<file path="config.mk">
export PLATFORM = asap7
export DESIGN_NAME = pc_sequencer
export DESIGN_NICKNAME = d
export VERILOG_FILES = /design/src/rtl/pc_pkg.sv /design/src/rtl/ras_stack.sv /design/src/rtl/pc_sequencer.sv
export SDC_FILE = /design/constraint.sdc
export NUM_CORES = 1
export LEC_CHECK = 0
export ABC_CLOCK_PERIOD_IN_PS = 220
export BUFFER_PORTS_ARGS = -buffer_cell BUFx4_ASAP7_75t_R
export CORE_MARGIN = 1.5
export CORE_UTILIZATION = 37
export CORNER = BC
export CTS_CLUSTER_SIZE = 28
export DETAILED_ROUTE_END_ITERATION = 10
export HOLD_SLACK_MARGIN = 10.0
export RECOVER_POWER = 25
export SLEW_MARGIN = 5
export SYNTH_ARGS = -nofsm -noshare
export SYNTH_HDL_FRONTEND = slang
export SYNTH_SLANG_ARGS = --single-unit
</file>
<file path="constraint.sdc">
# times in ps, capacitances in fF
create_clock -name clk -period 220 [get_ports clk]
set_input_delay 0 -clock clk [delete_from_list [all_inputs] [get_ports clk]]
set_output_delay 0 -clock clk [all_outputs]
set_load 2 [all_outputs]
</file>
<file path="src/rtl/pc_pkg.sv">
// Shared defaults and next-PC select encoding for the fetch PC sequencer.
package pc_pkg;

  localparam int          XLEN_DEF      = 32;
  localparam logic [31:0] RESET_VEC_DEF = 32'h0000_0000;
  localparam logic [31:0] EXC_VEC_DEF   = 32'h0000_0080;

  typedef enum logic [2:0] {
    SEL_EXC,
    SEL_REDIR,
    SEL_HOLD,
    SEL_RAS,
    SEL_SEQ
  } next_sel_e;

endpackage

</file>
<file path="src/rtl/ras_stack.sv">
// Circular return-address stack; entries are not reset, only the pointer and count.
module ras_stack #(
  parameter int DEPTH = 4,
  parameter int XLEN  = 32
) (
  input  logic            clk,
  input  logic            rst_n,
  input  logic            push,
  input  logic            pop,
  input  logic            flush,
  input  logic [XLEN-1:0] wdata,
  output logic [XLEN-1:0] top,
  output logic            empty,
  output logic            full
);

  localparam int PW = $clog2(DEPTH);
  localparam int CW = PW + 1;

  logic [XLEN-1:0] mem_q [DEPTH];
  logic [PW-1:0]   top_ptr_q, top_ptr_d;
  logic [CW-1:0]   count_q, count_d;
  logic            wr_en;
  logic [PW-1:0]   wr_ptr;
  logic            pop_ok;

  assign empty  = (count_q == '0);
  assign full   = (count_q == CW'(DEPTH));
  assign top    = mem_q[top_ptr_q];
  assign pop_ok = pop && !empty;

  always_comb begin
    top_ptr_d = top_ptr_q;
    count_d   = count_q;
    wr_en     = 1'b0;
    wr_ptr    = top_ptr_q;
    if (flush) begin
      count_d = '0;
    end else if (push && pop_ok) begin
      // Pop then push lands in the same slot: replace the top in place.
      wr_en = 1'b1;
    end else if (push) begin
      top_ptr_d = top_ptr_q + PW'(1);
      wr_ptr    = top_ptr_q + PW'(1);
      wr_en     = 1'b1;
      if (!full) count_d = count_q + CW'(1);
    end else if (pop_ok) begin
      top_ptr_d = top_ptr_q - PW'(1);
      count_d   = count_q - CW'(1);
    end
  end

  always_ff @(posedge clk or negedge rst_n) begin
    if (!rst_n) begin
      top_ptr_q <= '0;
      count_q   <= '0;
    end else begin
      top_ptr_q <= top_ptr_d;
      count_q   <= count_d;
    end
  end

  always_ff @(posedge clk) begin
    if (wr_en) mem_q[wr_ptr] <= wdata;
  end

endmodule

</file>
<file path="src/rtl/pc_sequencer.sv">
// Fetch PC generator: exception/redirect/stall/return-prediction priority mux over a PC register.
module pc_sequencer
  import pc_pkg::*;
#(
  parameter int              XLEN      = XLEN_DEF,
  parameter logic [XLEN-1:0] RESET_VEC = XLEN'(RESET_VEC_DEF),
  parameter logic [XLEN-1:0] EXC_VEC   = XLEN'(EXC_VEC_DEF),
  parameter int              INCR      = 4,
  parameter int              RAS_DEPTH = 4
) (
  input  logic            clk,
  input  logic            rst_n,
  input  logic            stall,
  input  logic            redirect_valid,
  input  logic [XLEN-1:0] redirect_target,
  input  logic            exc_valid,
  input  logic            call,
  input  logic            ret,
  output logic [XLEN-1:0] pc,
  output logic            ras_empty,
  output logic            ras_full,
  output logic            ras_underflow,
  output logic            misaligned
);

  localparam logic [XLEN-1:0] ALIGN_MASK = XLEN'(INCR - 1);

  next_sel_e       sel;
  logic [XLEN-1:0] pc_q, pc_d, pc_inc, ras_top;
  logic            ras_underflow_q, ras_underflow_d;
  logic            misaligned_q, misaligned_d;
  logic            advancing, ras_push, ras_pop, ras_flush;

  assign pc_inc = pc_q + XLEN'(INCR);

  always_comb begin
    sel = SEL_SEQ;
    if (exc_valid)              sel = SEL_EXC;
    else if (redirect_valid)    sel = SEL_REDIR;
    else if (stall)             sel = SEL_HOLD;
    else if (ret && !ras_empty) sel = SEL_RAS;
  end

  // The RAS only moves on cycles where the PC follows the instruction stream.
  assign advancing = (sel == SEL_RAS) || (sel == SEL_SEQ);
  assign ras_push  = advancing && call;
  assign ras_pop   = advancing && ret;
  assign ras_flush = (sel == SEL_EXC);

  always_comb begin
    pc_d            = pc_inc;
    ras_underflow_d = 1'b0;
    misaligned_d    = 1'b0;
    unique case (sel)
      SEL_EXC:   pc_d = EXC_VEC;
      SEL_REDIR: begin
        pc_d         = redirect_target & ~ALIGN_MASK;
        misaligned_d = |(redirect_target & ALIGN_MASK);
      end
      SEL_HOLD:  pc_d = pc_q;
      SEL_RAS:   pc_d = ras_top;
      SEL_SEQ:   ras_underflow_d = ret && !call;
      default:   pc_d = pc_inc;
    endcase
  end

  always_ff @(posedge clk or negedge rst_n) begin
    if (!rst_n) begin
      pc_q            <= RESET_VEC;
      ras_underflow_q <= 1'b0;
      misaligned_q    <= 1'b0;
    end else begin
      pc_q            <= pc_d;
      ras_underflow_q <= ras_underflow_d;
      misaligned_q    <= misaligned_d;
    end
  end

  ras_stack #(
    .DEPTH (RAS_DEPTH),
    .XLEN  (XLEN)
  ) u_ras (
    .clk   (clk),
    .rst_n (rst_n),
    .push  (ras_push),
    .pop   (ras_pop),
    .flush (ras_flush),
    .wdata (pc_inc),
    .top   (ras_top),
    .empty (ras_empty),
    .full  (ras_full)
  );

  assign pc            = pc_q;
  assign ras_underflow = ras_underflow_q;
  assign misaligned    = misaligned_q;

endmodule

</file>
* Word-level counts from Yosys, hierarchy flattened
Memories as Yosys holds them, arrays and structs flattened.
Cells that the tools add are included.
** Storage, ports and cells
- Bits in writable memories :: 128
- Bits in registers :: 39
- Word-level logic and storage cells :: 58
- Bits of input ports :: 39
- Memories :: 1
- Output and inout bits :: 36
** Operators by class
- Mux-type cells :: 22
- Equality and inequality tests :: 7
- Bitwise gates (word level) :: 2
- Reduce and logical (&&, ||, !) cells :: 16
- Add/subtract/negate cells :: 5
** Memories
- u_ras.mem_q :: words 4, bits a word 32, rd ports 1, clocked after Yosys merged registers in 0, write ports 1, line ras_stack.sv:20 : logic [XLEN-1:0] mem_q [DEPTH];
** Operators with widths (number)
- one-hot mux 32 bit (4 select lines) :: 1
- adder 32 x 3 -> 32 bit (second input constant) :: 1
- two-way mux 3 bit :: 9
- two-way mux 2 bit :: 5
- two-way mux 1 bit :: 7
- == test 3 x 2 -> 1 bit (second input constant) :: 2
- == test 3 bit (second input constant) :: 2
- logical AND 1 bit :: 6
- logical NOT 3 bit :: 2
- AND reduction 3 bit :: 2
- adder 3 x 1 -> 3 bit (second input constant) :: 1
- == test 3 x 1 -> 1 bit (second input constant) :: 1
- inequality test 3 bit (second input constant) :: 1
- nonzero test 3 bit :: 1
- subtractor 3 x 1 -> 3 bit (second input constant) :: 1
- adder 2 x 1 -> 2 bit (second input constant) :: 1
- logical NOT 1 bit :: 2
- inequality test 2 bit (second input constant) :: 1
- NOT 1 bit :: 2
- nonzero test 2 bit :: 1
- OR reduction 2 bit :: 1
- subtractor 2 x 1 -> 2 bit (second input constant) :: 1
- logical OR 1 bit :: 1

* Depth between registers and ports, before layout
Gate-level depths: netlist of the first run.
- Depth in word-level cells :: 16
- Gate-level depth with buffers :: 9
- Gate-level depth less buffers :: 6

* Modules after synthesis
From an unflattened synthesis of the first run, not the netlist that was laid out.
** Second synthesis, totals
- Cell total of the unflattened synthesis :: 1338
- Area total of the unflattened synthesis :: 168.968 sq um
** By module, submodules not included
- ras_stack :: times used 1, cells an instance 982, area an instance 126.102 sq um, seq. area each 39.220 sq um
- pc_sequencer :: times used 1, cells an instance 356, area an instance 42.865 sq um, seq. area each 12.889 sq um

* Worst setup path after synthesis of the first run
OpenSTA, ideal clock, no wires.
- Path type :: reg-to-reg
- From :: reg u_ras.count_q[0]
- To :: mem u_ras.mem_q[3][20]
- Cell stages (with the launch flop) :: 9
- Setup time :: 15.1 ps
- Data arrival time :: 224.7 ps
- Data required time :: 204.9 ps
- Path slack :: -19.8 ps
- Path through :: DFFASRHQNx1 > NAND3x1 > INVx2 > OR5x1 > OA21x2 > BUFx2 > BUFx2 > NAND2x1 > OA21x2
** Between the ends
- Cells in the longest elaborated chain, start to end :: 16
- Elaborated cells on any way between the ends :: 23
- Those cells by class :: 2 x eq/ne; 12 x mux; 9 x reduce/logical
** RTL lines
- start: declaration :: line ras_stack.sv:22 : logic [CW-1:0] count_q, count_d;
- start signal: assignment :: line ras_stack.sv:59 : count_q <= count_d;
- logical NOT 3 bit * :: line ras_stack.sv:27 : assign empty = (count_q == '0);
- via ras_empty :: line pc_sequencer.sv:20 : output logic ras_empty,
- logical NOT 1 bit * :: line ras_stack.sv:30, pc_sequencer.sv:41
- logical AND 1 bit :: line pc_sequencer.sv:41 : else if (ret && !ras_empty) sel = SEL_RAS;
- two-way mux 3 bit :: line pc_sequencer.sv:41
- two-way mux 3 bit :: line pc_sequencer.sv:40 : else if (stall) sel = SEL_HOLD;
- two-way mux 3 bit :: line pc_sequencer.sv:39 : else if (redirect_valid) sel = SEL_REDIR;
- two-way mux 3 bit :: line pc_sequencer.sv:38 : if (exc_valid) sel = SEL_EXC;
- == test 3 x 2 -> 1 bit or == test 3 bit (tied branches) :: line pc_sequencer.sv:45 : assign advancing = (sel == SEL_RAS) || (sel == SEL_SEQ);
- logical OR 1 bit :: line pc_sequencer.sv:45
- logical AND 1 bit :: line pc_sequencer.sv:47 : assign ras_pop = advancing && ret;
- logical AND 1 bit :: line ras_stack.sv:30 : assign pop_ok = pop && !empty;
- logical AND 1 bit :: line ras_stack.sv:39 : end else if (push && pop_ok) begin
- two-way mux 1 bit :: line ras_stack.sv:39
- two-way mux 1 bit :: line ras_stack.sv:37 : if (flush) begin
- two-way mux 1 bit :: line ras_stack.sv:64 : if (wr_en) mem_q[wr_ptr] <= wdata;
- two-way mux 1 bit (implied by the code) :: line ras_stack.sv:64
- end: declaration :: line ras_stack.sv:20
Mark *: on every way through the listed nets, which the timed path passes. The rest lies on a longest branch.

* Worst setup path after layout of the first run
- From :: reg pc_q[6], in the netlist pc[6]
- To :: reg pc_q[18], in the netlist pc[18]
** Between the ends
- Cells in the longest elaborated chain, start to end :: 2
** RTL lines
- start: declaration :: line pc_sequencer.sv:29 : logic [XLEN-1:0] pc_q, pc_d, pc_inc, ras_top;
- start signal: assignment :: line pc_sequencer.sv:73 : pc_q <= pc_d;
- adder 32 x 3 -> 32 bit :: line pc_sequencer.sv:34 : assign pc_inc = pc_q + XLEN'(INCR);
- one-hot mux 32 bit (4 select lines) :: line pc_sequencer.sv:54 : unique case (sel)
Every way passes these cells.
A chain may end at the register's enable or synchronous reset.

==> impl_metrics.py, run 1 <==
metrics = {
    "final_layout": {
        "final_util_pct": 47.7,
        "nFillCells": 1802,
        "layout-drive-gt1-share_pct": 45.8,
        "fin_nets": 1368,
        "antennaDiodeCount": 0,
        "synthToLayoutAreaGrowth_pct": 27.0,
    },
    "global_route": {
        "grt_overflow_total": 0,
        "grt_usage_pct": 8.54,
        "grt_pass1_wl_mm": 5.16,
        "grt_start_max_net_pins": 41,
        "grt_pass1_vias": 9523,
    },
    "setup_path": {
        "cp_data_required_time_ps": 270,
        "path_max_fanout": 5,
        "worstSetupPathType": "reg -> reg",
        "worstPathArrival_ps": 275,
        "startpoint_type": "register",
        "worstSetupEndpointType": "register",
    },
    "status": {
        "violations": "negative setup slack",
        "status": "complete, but fails checks",
    },
    "logic_synthesis": {
        "ys_seq_elements": 167,
        "ys_async_sr_fraction_pct": 23.4,
        "synth_cell_types": 41,
        "avgSynthCellArea_um2": 0.129,
        "yosys.area.top_type": "DFFHQNx1",
        "synthCells": 1020,
        "yosys-top-cells-count": "128 x DFFHQNx1, 126 x AO21x1, 99 x NAND2x1, 98 x INVx1, 71 x OA21x2",
        "ys_warn_count": 1,
        "synth_most_common_cell": "DFFHQNx1",
        "synth_area_leaders": "DFFHQNx1 28%, DFFASRHQNx1 11%, AO21x1 8.4%, NAND2x1 6.6%, OA21x2 5.5%",
        "synth_area_um2": 132,
        "synthDominantCellAreaShare_pct": 28.3,
        "ys_seq_area_share_pct": 39.5,
        "ys.flop_type": "DFFHQNx1",
    },
    "route": {
        "via_per_inst": 7.13,
        "drt_pass1_iterations": 4,
        "routed_wl_mm": 3.41,
        "final_antenna_net_count": 0,
        "drcViolationCount": 0,
        "drtIter0Drc": 152,
        "wl_per_cell_um": 2.30,
        "route.vias.total": 10500,
    },
    "sta": {
        "finalSetupViolCount": 20,
        "rsz0062_at_grt": "true",
        "fin_ws_ps": -5.48,
        "hold_viol_final": 0,
        "fin_crit_sh_pct": 102,
        "setup_tns_ps": -51.0,
        "whs_ps": 13.3,
        "worst_pin_slew_ps": 145,
        "finalClockSkew_ps": 4.86,
        "max_freq_ghz": 4.43,
        "period_needed_ps": 225,
        "timing.slew.headroom_pct": 54.6,
        "final_max_slew_viol_count": 0,
    },
    "die": {
        "ioPinCount": 75,
        "num_rows": 69,
        "initial_core_util_pct": 37.5,
        "die-area_um2": 478,
        "core_area_um2": 351,
        "die-width_um": 21.9,
        "fp.dieH_um": 21.9,
    },
    "clock_network": {
        "cts_buffers": 17,
        "clock_latency_ps": 65,
        "clock-sinks": 167,
        "clock_path_buffers": 2,
        "clk_pin_slew_ps": 13,
        "cts_tree": "built",
        "cts_htree_levels": 4,
        "cts_root_buf": "BUFx4",
    },
    "pwr": {
        "power_leakage_nw": 107,
        "power_density_nw_per_um2": 33200,
        "peakVddDrop_uv": 8180,
        "power.total_mw": 5.55,
    },
    "place": {
        "place_ws_ps": -6.19,
        "dpl.hpwl_mm": 2.39,
        "port_buffers": 74,
        "gp_congestion": 0.573,
    },
    "hold_path": {
        "hp-class": "in -> async",
    },
    "flow_run": {
        "maxCapViolCount": 0,
    },
}
## state kept, by name, summed over array words and instances, names as in the netlist
| name | count |
|---|---|
| misaligned | 1 |
| pc | 32 |
| ras_underflow | 1 |
| u_ras.count_q | 3 |
| u_ras.mem_q | 128 |
| u_ras.top_ptr_q | 2 |
## routing by layer
| metal | vias up | routed length [um] | global-route usage (%) |
|---|---|---|---|
| M7 | - | 0 | 0 |
| M6 | 0 | 0 | 0 |
| M5 | 0 | 88 | 2.10 |
| M4 | 72 | 255 | 1.74 |
| M3 | 496 | 1710 | 18.0 |
| M2 | 5909 | 1360 | 19.5 |
| M1 | 4069 | - | - |
## logic make-up after synthesis
kind of cell	synth area share [%]
flip-flops	39.5
buffers and inverters	7.65
AO/OA/AOI/OAI	29.0
XOR/XNOR	2.46
other	0.0332
AND/OR/NAND/NOR	21.3
## final cells by class
| type | count | area [um^2] | share of cell area (%) |
|---|---|---|---|
| Multi-Input combinational cell | 679 | 70.3 | 42.0 |
| Sequential cell | 167 | 52.1 | 31.1 |
| Timing Repair Buffer | 326 | 28.9 | 17.3 |
| Inverter | 99 | 4.36 | 2.60 |
| Tap cell | 138 | 4.02 | 2.40 |
| Clock buffer | 19 | 3.72 | 2.22 |
| Clock inverter | 13 | 2.17 | 1.30 |
| Tie cell | 39 | 1.71 | 1.02 |
## worst max-delay path, stage by stage, from the launching register on
cell and delay (ps):
DFFASRHQNx1 43, OR5x1 39, OR4x1 36, BUFx6f 18, OR4x1 36, OA211x2 27
AOI22x1 10
## placed cells by master, fill, tap and decap left out, types with 8 or more instances in the layout
master	instances
AO221x1	16
TIEHIx1	39
OR3x1	18
NOR2x1	62
AO21x1	125
NAND2x1	95
BUFx3	81
AND2x2	43
INVx1	97
OR4x1	13
AND2x4	8
OA211x2	53
BUFx10	16
BUFx6f	25
BUFx4	75
OA21x2	71
OR2x2	29
BUFx2	146
XNOR2x2	16
DFFHQNx1	128
AND3x1	22
AO22x1	18
OAI21x1	22
DFFASRHQNx1	39
## stage by stage
stage / std cells / area [um^2]
2_1_floorplan: 1058 / 136
3_3_place_gp: 1293 / 150
3_5_place_dp: 1293 / 150
4_1_cts: 1474 / 167
5_1_grt: 1480 / 167
6_report: 1480 / 167
## what timing repair did
item,4_1_cts,5_1_grt
pin swaps,7,13
cloned,0,1
hold buffers,145,0
setup buffers,4,5
endpoints found under the hold margin,103,0
resized for setup,3,2
setup endpoints to repair,61,63
## path summary, 6_finish.rpt
kind                                              startpoint                            to  slack (ps)  cells past startpoint
worst min register to register  u_ras.mem_q[2][22]$_DFFE_PP_  u_ras.mem_q[2][22]$_DFFE_PP_          36                      1
worst max register to register             pc[6]$_DFFE_PN0N_            pc[18]$_DFFE_PN0N_          -5                      6
worst min-delay path                                   rst_n          misaligned$_DFF_PN0_          13                      5
max in group asynchronous                              rst_n       ras_underflow$_DFF_PN0_         175                      5
worst max-delay path                       pc[6]$_DFFE_PN0N_            pc[18]$_DFFE_PN0N_          -5                      6
min in group clk                         redirect_target[27]            pc[27]$_DFFE_PN0N_          14                      7
## report_power, final
group / total (mW) / internal (mW) / switching (mW)
sequential: 2.21 / 1.91 / 0.306
combinational: 2.31 / 1.31 / 0.996
clock: 1.03 / 0.517 / 0.512
(Power assumes the default switching activity.)
==> run 2, diff against run 1 <==
--- a/config.mk
+++ b/config.mk
@@ -8,13 +8,16 @@
 export ABC_CLOCK_PERIOD_IN_PS = 220
 export BUFFER_PORTS_ARGS = -buffer_cell BUFx4_ASAP7_75t_R
 export CORE_MARGIN = 1.5
-export CORE_UTILIZATION = 37
+export CORE_UTILIZATION = 56
 export CORNER = BC
 export CTS_CLUSTER_SIZE = 28
 export DETAILED_ROUTE_END_ITERATION = 10
 export HOLD_SLACK_MARGIN = 10.0
+export PLACE_DENSITY = 0.79
 export RECOVER_POWER = 25
 export SLEW_MARGIN = 5
 export SYNTH_ARGS = -nofsm -noshare
 export SYNTH_HDL_FRONTEND = slang
+export SYNTH_HIERARCHICAL = 1
+export SYNTH_MINIMUM_KEEP_SIZE = 0
 export SYNTH_SLANG_ARGS = --single-unit
==> impl_metrics.py, run 2 <==
metrics = {
    "route": {
        "route.m3.wl_mm": 2.36,
        "final_antenna_net_count": 0,
        "routed_wl_mm": 4.82,
        "wl_m4_um": 797,
        "drtIter0Drc": 477,
        "drt_pass1_iterations": 6,
        "wl_m2_mm": 1.56,
        "wl_per_cell_um": 2.72,
        "route.vias.total": 15200,
        "via_per_inst": 8.60,
        "drcViolationCount": 0,
    },
    "sta": {
        "worst_pin_slew_ps": 145,
        "final_max_slew_viol_count": 0,
        "hold_viol_final": 0,
        "max_freq_ghz": 3.69,
        "setup_tns_ps": -2888,
        "finalClockSkew_ps": 5.30,
        "fin_ws_ps": -51.0,
        "timing.slew.headroom_pct": 54.6,
        "period_needed_ps": 271,
        "fin_crit_sh_pct": 123,
        "finalSetupViolCount": 127,
        "rsz0062_at_grt": "true",
    },
    "final_layout": {
        "antennaDiodeCount": 0,
        "final_common_cell": "AO21x1",
        "final-instance-count-excl-fill": 1772,
        "fin_nets": 1672,
        "regMostFlops": "u_ras/mem_q",
        "largest_reg_flops": 128,
        "final_util_pct": 70.9,
        "nFillCells": 1266,
        "synthToLayoutAreaGrowth_pct": 23.8,
        "most-common-layout-cells": "153 x AO21x1, 143 x BUFx3, 128 x DFFHQNx1",
        "layout-drive-gt1-share_pct": 44.3,
    },
    "pwr": {
        "power_leakage_nw": 136,
        "p_switching_mw": 2.53,
        "combinationalPowerShare_pct": 54.7,
        "power_density_nw_per_um2": 33000,
        "p_clk_share_pct": 15.3,
        "peakVddDrop_uv": 12700,
        "internal_power_mw": 4.37,
        "power.total_mw": 6.89,
        "p_sw_share_pct": 36.7,
        "seq_power_share_pct": 30.0,
    },
    "setup_path": {
        "worstSetupEndpointType": "register",
        "cp_top_family": "simple AND/OR/NAND/NOR gates",
        "worstPathArrival_ps": 325,
        "startpoint_type": "register",
        "cp_cell_sequence": "OR5x1, OR4x2, BUFx6f, OR3x2, XNOR2x2, AND5x1, OA21x2, AO221x1",
        "rrSetupSlack_ps": -51,
        "path_max_fanout": 7,
        "cp_data_required_time_ps": 274,
        "crit_buf_inv": 1,
        "slowest_delay_ps": 44,
        "critPathSlowestCell": "OR4x2",
        "worstSetupPathType": "reg -> reg",
    },
    "clock_network": {
        "clock_latency_ps": 65,
        "cts_htree_levels": 4,
        "clock_path_buffers": 2,
        "cts_tree": "built",
        "cts_root_buf": "BUFx4",
        "cts_buffers": 17,
        "clk_pin_slew_ps": 13,
        "clock-sinks": 167,
    },
    "logic_synthesis": {
        "synth_xor_xnor_area_share_pct": 1.42,
        "yosys.area.top_type": "DFFHQNx1",
        "ys_seq_elements": 167,
        "synthDominantCellAreaShare_pct": 22.1,
        "ys_warn_count": 33,
        "synth_cell_types": 43,
        "synth_compound_area_share_pct": 37.4,
        "synth-simple-area-share_pct": 19.9,
        "ys_seq_area_share_pct": 30.8,
        "synth_most_common_cell": "AO21x1",
        "synthCells": 1338,
        "synth_comb_area_leader": "compound AO/OA/AOI/OAI gates",
        "ys.flop_type": "DFFHQNx1",
        "avgSynthCellArea_um2": 0.126,
        "yosys-top-cells-count": "155 x AO21x1, 146 x INVx1, 135 x BUFx2, 128 x DFFHQNx1, 77 x NOR2x1",
        "synth_area_um2": 169,
        "ys_async_sr_fraction_pct": 23.4,
        "synth_area_leaders": "DFFHQNx1 22%, DFFASRHQNx1 8.7%, AO21x1 8.0%, BUFx2 5.8%, AND5x1 4.6%",
        "synth_fa_ha_area_share_pct": 0,
    },
    "status": {
        "violations": "negative setup slack",
        "status": "complete, but fails checks",
    },
    "die": {
        "ioPinCount": 75,
        "die-area_um2": 415,
        "fp.dieH_um": 20.4,
        "initial_core_util_pct": 57.3,
        "core_area_um2": 295,
        "die-width_um": 20.4,
        "num_rows": 63,
    },
    "place": {
        "place_ws_ps": -57.2,
        "gp_congestion": 0.589,
        "dpl.hpwl_mm": 3.01,
        "dp_cells": 1591,
        "port_buffers": 74,
    },
    "global_route": {
        "grt_pass1_wl_mm": 7.11,
        "grt_pass1_vias": 13400,
        "grt_start_max_net_pins": 42,
        "grt_overflow_total": 0,
        "grt_usage_pct": 13.4,
    },
    "hold_path": {
        "hp-class": "in -> reg",
    },
    "flow_run": {
        "maxCapViolCount": 0,
    },
}
[run 2: cell types whose count changed after synthesis, sizes merged, moves of 26 or more]
cell	previous run	this run
BUF	74	146
AND5	0	67
AO21	129	185
NAND2	99	43
INV	99	147
AND4	4	38
AO211	0	32
AOI221	1	32
OA21	71	45
[run 2: cell type report]
cell class	count	area [um^2]	share of cell area, %
sequential	167	52.1	24.9
timing repair buffer	385	38.8	18.5
clock buffer	25	4.72	2.26
tie	39	1.71	0.815
tap	126	3.67	1.76
clock inverter	7	0.452	0.216
multi-input combinational	876	101	48.1
inverter	147	7.03	3.36
[run 2: power by group through the flow]
stage | Combinational [mW] | Clock, mW | Sequential, mW
2_1_floorplan | 2.58 | 0 | 2.08
3_3_place_gp | 3.21 | 0 | 2.08
3_5_place_dp | 3.25 | 0 | 2.09
4_1_cts | 3.34 | 1.05 | 2.05
5_1_grt | 3.87 | 1.09 | 2.09
6_report | 3.77 | 1.06 | 2.07
[run 2: cell families (layout without fill, tap and decap cells)]
family / after synthesis / in the layout
buffers and inverters: 293 / 564
and+or+nand+nor: 345 / 345
xor gates and xnor gates: 15 / 15
other: 2 / 39
AOI/OAI and AO/OA: 516 / 516
DFF: 167 / 167
[run 2: routing by layer]
metal / share of wire, % / vias up / GRT usage, %
M7: 0 / - / 0
M6: 0 / 0 / 0
M5: 2.0 / 0 / 2.23
M4: 17 / 109 / 3.89
M3: 49 / 1531 / 27.7
M2: 32 / 8126 / 31.1
M1: - / 5479 / -
[run 2: final timing paths]
kind | cells after the start | end | from
hold reg to reg | 1 | u_ras/mem_q[1][18]$_DFFE_PP_ | u_ras/mem_q[1][18]$_DFFE_PP_
max in group asynchronous | 6 | pc[22]$_DFFE_PN0N_ | rst_n
setup / recovery | 8 | u_ras/mem_q[0][21]$_DFFE_PP_ | pc[6]$_DFFE_PN0N_
hold / removal | 6 | pc[8]$_DFFE_PN0N_ | redirect_target[8]
min in group asynchronous | 6 | pc[2]$_DFFE_PN0N_ | rst_n
setup reg to reg | 8 | u_ras/mem_q[0][21]$_DFFE_PP_ | pc[6]$_DFFE_PN0N_
[run 2: per-stage QoR]
step | hold WS (ps) | cell area [um^2]
2_1_floorplan | -16.9 | 172
3_3_place_gp | 12.4 | 188
3_5_place_dp | 12.4 | 188
4_1_cts | 10.2 | 203
5_1_grt | 9.71 | 209
6_report | 12.8 | 209
[run 2: repair_timing]
action | 4_1_cts | 5_1_grt
hold buffers | 83 | 1
endpoints found under the setup margin | 85 | 129
gates cloned | 0 | 15
endpoints found under the hold margin | 76 | 1
setup buffers | 27 | 30
resized for setup | 32 | 69
pin swaps | 27 | 44
[run 2: worst min-delay path: cells and delay by family]
family          cells  cell delay, ps
compound gates      3              47
simple gates        1              13
buf+inv             2              28
==> run 3, diff against run 2 <==
--- a/config.mk
+++ b/config.mk
@@ -5,15 +5,15 @@
 export SDC_FILE = /design/constraint.sdc
 export NUM_CORES = 1
 export LEC_CHECK = 0
-export ABC_CLOCK_PERIOD_IN_PS = 220
+export ABC_CLOCK_PERIOD_IN_PS = 250
 export BUFFER_PORTS_ARGS = -buffer_cell BUFx4_ASAP7_75t_R
 export CORE_MARGIN = 1.5
-export CORE_UTILIZATION = 56
+export CORE_UTILIZATION = 60
 export CORNER = BC
 export CTS_CLUSTER_SIZE = 28
 export DETAILED_ROUTE_END_ITERATION = 10
 export HOLD_SLACK_MARGIN = 10.0
-export PLACE_DENSITY = 0.79
+export PLACE_DENSITY = 0.81
 export RECOVER_POWER = 25
 export SLEW_MARGIN = 5
 export SYNTH_ARGS = -nofsm -noshare
==> constraint.sdc (replaced) <==
# times in ps, capacitances in fF
create_clock -name clk -period 250 [get_ports clk]
set_input_delay 0 -clock clk [delete_from_list [all_inputs] [get_ports clk]]
set_output_delay 0 -clock clk [all_outputs]
set_load 2 [all_outputs]
==> impl_metrics.py, run 3 (same netlist as run 2, synthesis figures left out) <==
metrics = {
    "setup_path": {
        "critPathSlowestCell": "OR4x2",
        "startpoint_type": "register",
        "cp_cell_sequence": "OR5x1, OR4x2, BUFx6f, OR3x2, XNOR2x2, AND5x1, OA21x2, AO221x1",
        "slowest_delay_ps": 44,
        "worstSetupEndpointType": "register",
        "path_max_fanout": 7,
        "worstPathArrival_ps": 326,
        "cp_data_required_time_ps": 304,
        "crit_buf_inv": 1,
        "cp_top_family": "simple AND/OR/NAND/NOR gates",
        "worstSetupPathType": "reg -> reg",
    },
    "route": {
        "drt_pass1_iterations": 4,
        "drcViolationCount": 0,
        "top_layer": "M6",
        "wl_per_cell_um": 2.66,
        "route.m3.wl_mm": 2.23,
        "wl_m2_mm": 1.42,
        "wl_m4_um": 802,
        "via_per_inst": 8.66,
        "drtIter0Drc": 485,
        "routed_wl_mm": 4.53,
        "final_antenna_net_count": 0,
        "route.vias.total": 14700,
    },
    "die": {
        "die-area_um2": 391,
        "num_rows": 61,
        "fp.dieH_um": 19.8,
        "initial_core_util_pct": 61.3,
        "core_area_um2": 276,
        "ioPinCount": 75,
        "die-width_um": 19.8,
    },
    "hold_path": {
        "hp-class": "in -> reg",
    },
    "sta": {
        "fin_crit_sh_pct": 109,
        "hold_viol_final": 0,
        "max_freq_ghz": 3.67,
        "fin_ws_ps": -22.5,
        "final_max_slew_viol_count": 0,
        "period_needed_ps": 273,
        "timing.slew.headroom_pct": 53.4,
        "finalClockSkew_ps": 5.05,
        "rsz0062_at_grt": "true",
        "worst_pin_slew_ps": 149,
        "finalSetupViolCount": 51,
    },
    "final_layout": {
        "regArea_um2": 52.1,
        "nFillCells": 1228,
        "final_util_pct": 72.8,
        "synthToLayoutAreaGrowth_pct": 18.7,
        "multi_input_area_um2": 100,
        "most-common-layout-cells": "155 x AO21x1, 131 x INVx1, 128 x DFFHQNx1",
        "fin_nets": 1603,
        "final-instance-count-excl-fill": 1699,
        "layout-drive-gt1-share_pct": 40.6,
        "regMostFlops": "u_ras/mem_q",
        "final_common_cell": "AO21x1",
        "largest_reg_flops": 128,
        "antennaDiodeCount": 0,
    },
    "place": {
        "gp_congestion": 0.567,
        "port_buffers": 74,
        "dp_cells": 1572,
        "place_ws_ps": -30.4,
        "dpl.hpwl_mm": 2.90,
    },
    "pwr": {
        "peakVddDrop_uv": 10300,
        "power_leakage_nw": 124,
        "power.total_mw": 5.69,
        "power_density_nw_per_um2": 28300,
    },
    "global_route": {
        "grt_overflow_total": 0,
        "grt_start_max_net_pins": 44,
        "grt_pass1_vias": 13000,
        "grt_pass1_wl_mm": 6.84,
        "grt_usage_pct": 13.6,
    },
    "clock_network": {
        "clock_path_buffers": 2,
        "clk_pin_slew_ps": 15,
        "cts_buffers": 17,
        "cts_root_buf": "BUFx4",
        "clock-sinks": 167,
        "cts_htree_levels": 4,
        "cts_tree": "built",
        "clock_latency_ps": 65,
    },
    "status": {
        "status": "complete, but fails checks",
        "violations": "negative setup slack",
    },
    "flow_run": {
        "maxCapViolCount": 0,
    },
}
run 3: cell types whose count changed in the layout (fill, tap and decap cells not counted), moves of 6 or more:
cell     previous run  this run
BUFx4              81        75
BUFx3             143       119
INVx1             123       131
BUFx6f             61        37
BUFx4f              8         0
INVx2              16        10
BUFx12f             8         0
run 3: worst reg2reg max path, delay by kind of cell, from the launching register on:
kind / cells / stage delay, ps
XOR/XNOR: 1 / 26
buffers and inverters: 1 / 22
flip-flops: 1 / 43
AND/OR/NAND/NOR: 4 / 140
AO/OA/AOI/OAI: 2 / 31
run 3: what timing repair did:
item / CTS / global route
setup endpoints to repair: 42 / 86
resized for setup: 11 / 12
setup buffers: 5 / 6
hold buffers: 84 / 0
pin swaps: 15 / 9
hold endpoints to repair: 76 / 0
run 3: per-layer routing:
metal / vias up / GRT usage [%]
M1: 5340 / -
M2: 7792 / 31.0
M3: 1487 / 28.4
M4: 97 / 4.68
M5: 2 / 2.08
M6: 0 / 0
M7: - / 0
run 3: final timing paths:
kind | from | to | slack [ps] | depth (start not counted)
hold reg to reg | u_ras/mem_q[1][17]$_DFFE_PP_ | u_ras/mem_q[1][17]$_DFFE_PP_ | 35 | 1
setup reg to reg | pc[5]$_DFFE_PN0N_ | u_ras/mem_q[0][21]$_DFFE_PP_ | -23 | 8
max in group asynchronous | rst_n | u_ras/top_ptr_q[1]$_DFFE_PN0P_ | 190 | 6
hold / removal | redirect_target[4] | pc[4]$_DFFE_PN0N_ | 11 | 8
setup / recovery | pc[5]$_DFFE_PN0N_ | u_ras/mem_q[0][21]$_DFFE_PP_ | -23 | 8
min in group asynchronous | rst_n | pc[30]$_DFFE_PN0N_ | 18 | 6
run 3: area by class of cell:
class | count | share of cell area, %
well taps | 122 | 1.77
flip-flops and latches | 167 | 26.0
clock buffers | 17 | 1.68
inverters | 147 | 3.38
repair buffers | 316 | 14.9
tie cells | 39 | 0.850
clock inverters | 15 | 1.45
multi-input cells | 876 | 50.0
run 3: stage by stage:
step | instance area (um^2) | hold WS (ps) | TNS (ps)
after CTS | 199 | 10.5 | -354
after floorplan | 171 | -16.9 | -1080
after detailed placement | 186 | 14.2 | -601
after global placement | 186 | 12.8 | -519
final | 201 | 11.4 | -546
after global routing | 201 | 10.1 | -767
run 3: report_power, final:
part | total (mW) | internal [mW] | switching (mW)
Clock | 0.911 | 0.431 | 0.480
Combinational | 2.96 | 1.53 | 1.43
Sequential | 1.81 | 1.53 | 0.279
Total | 5.69 | 3.50 | 2.19
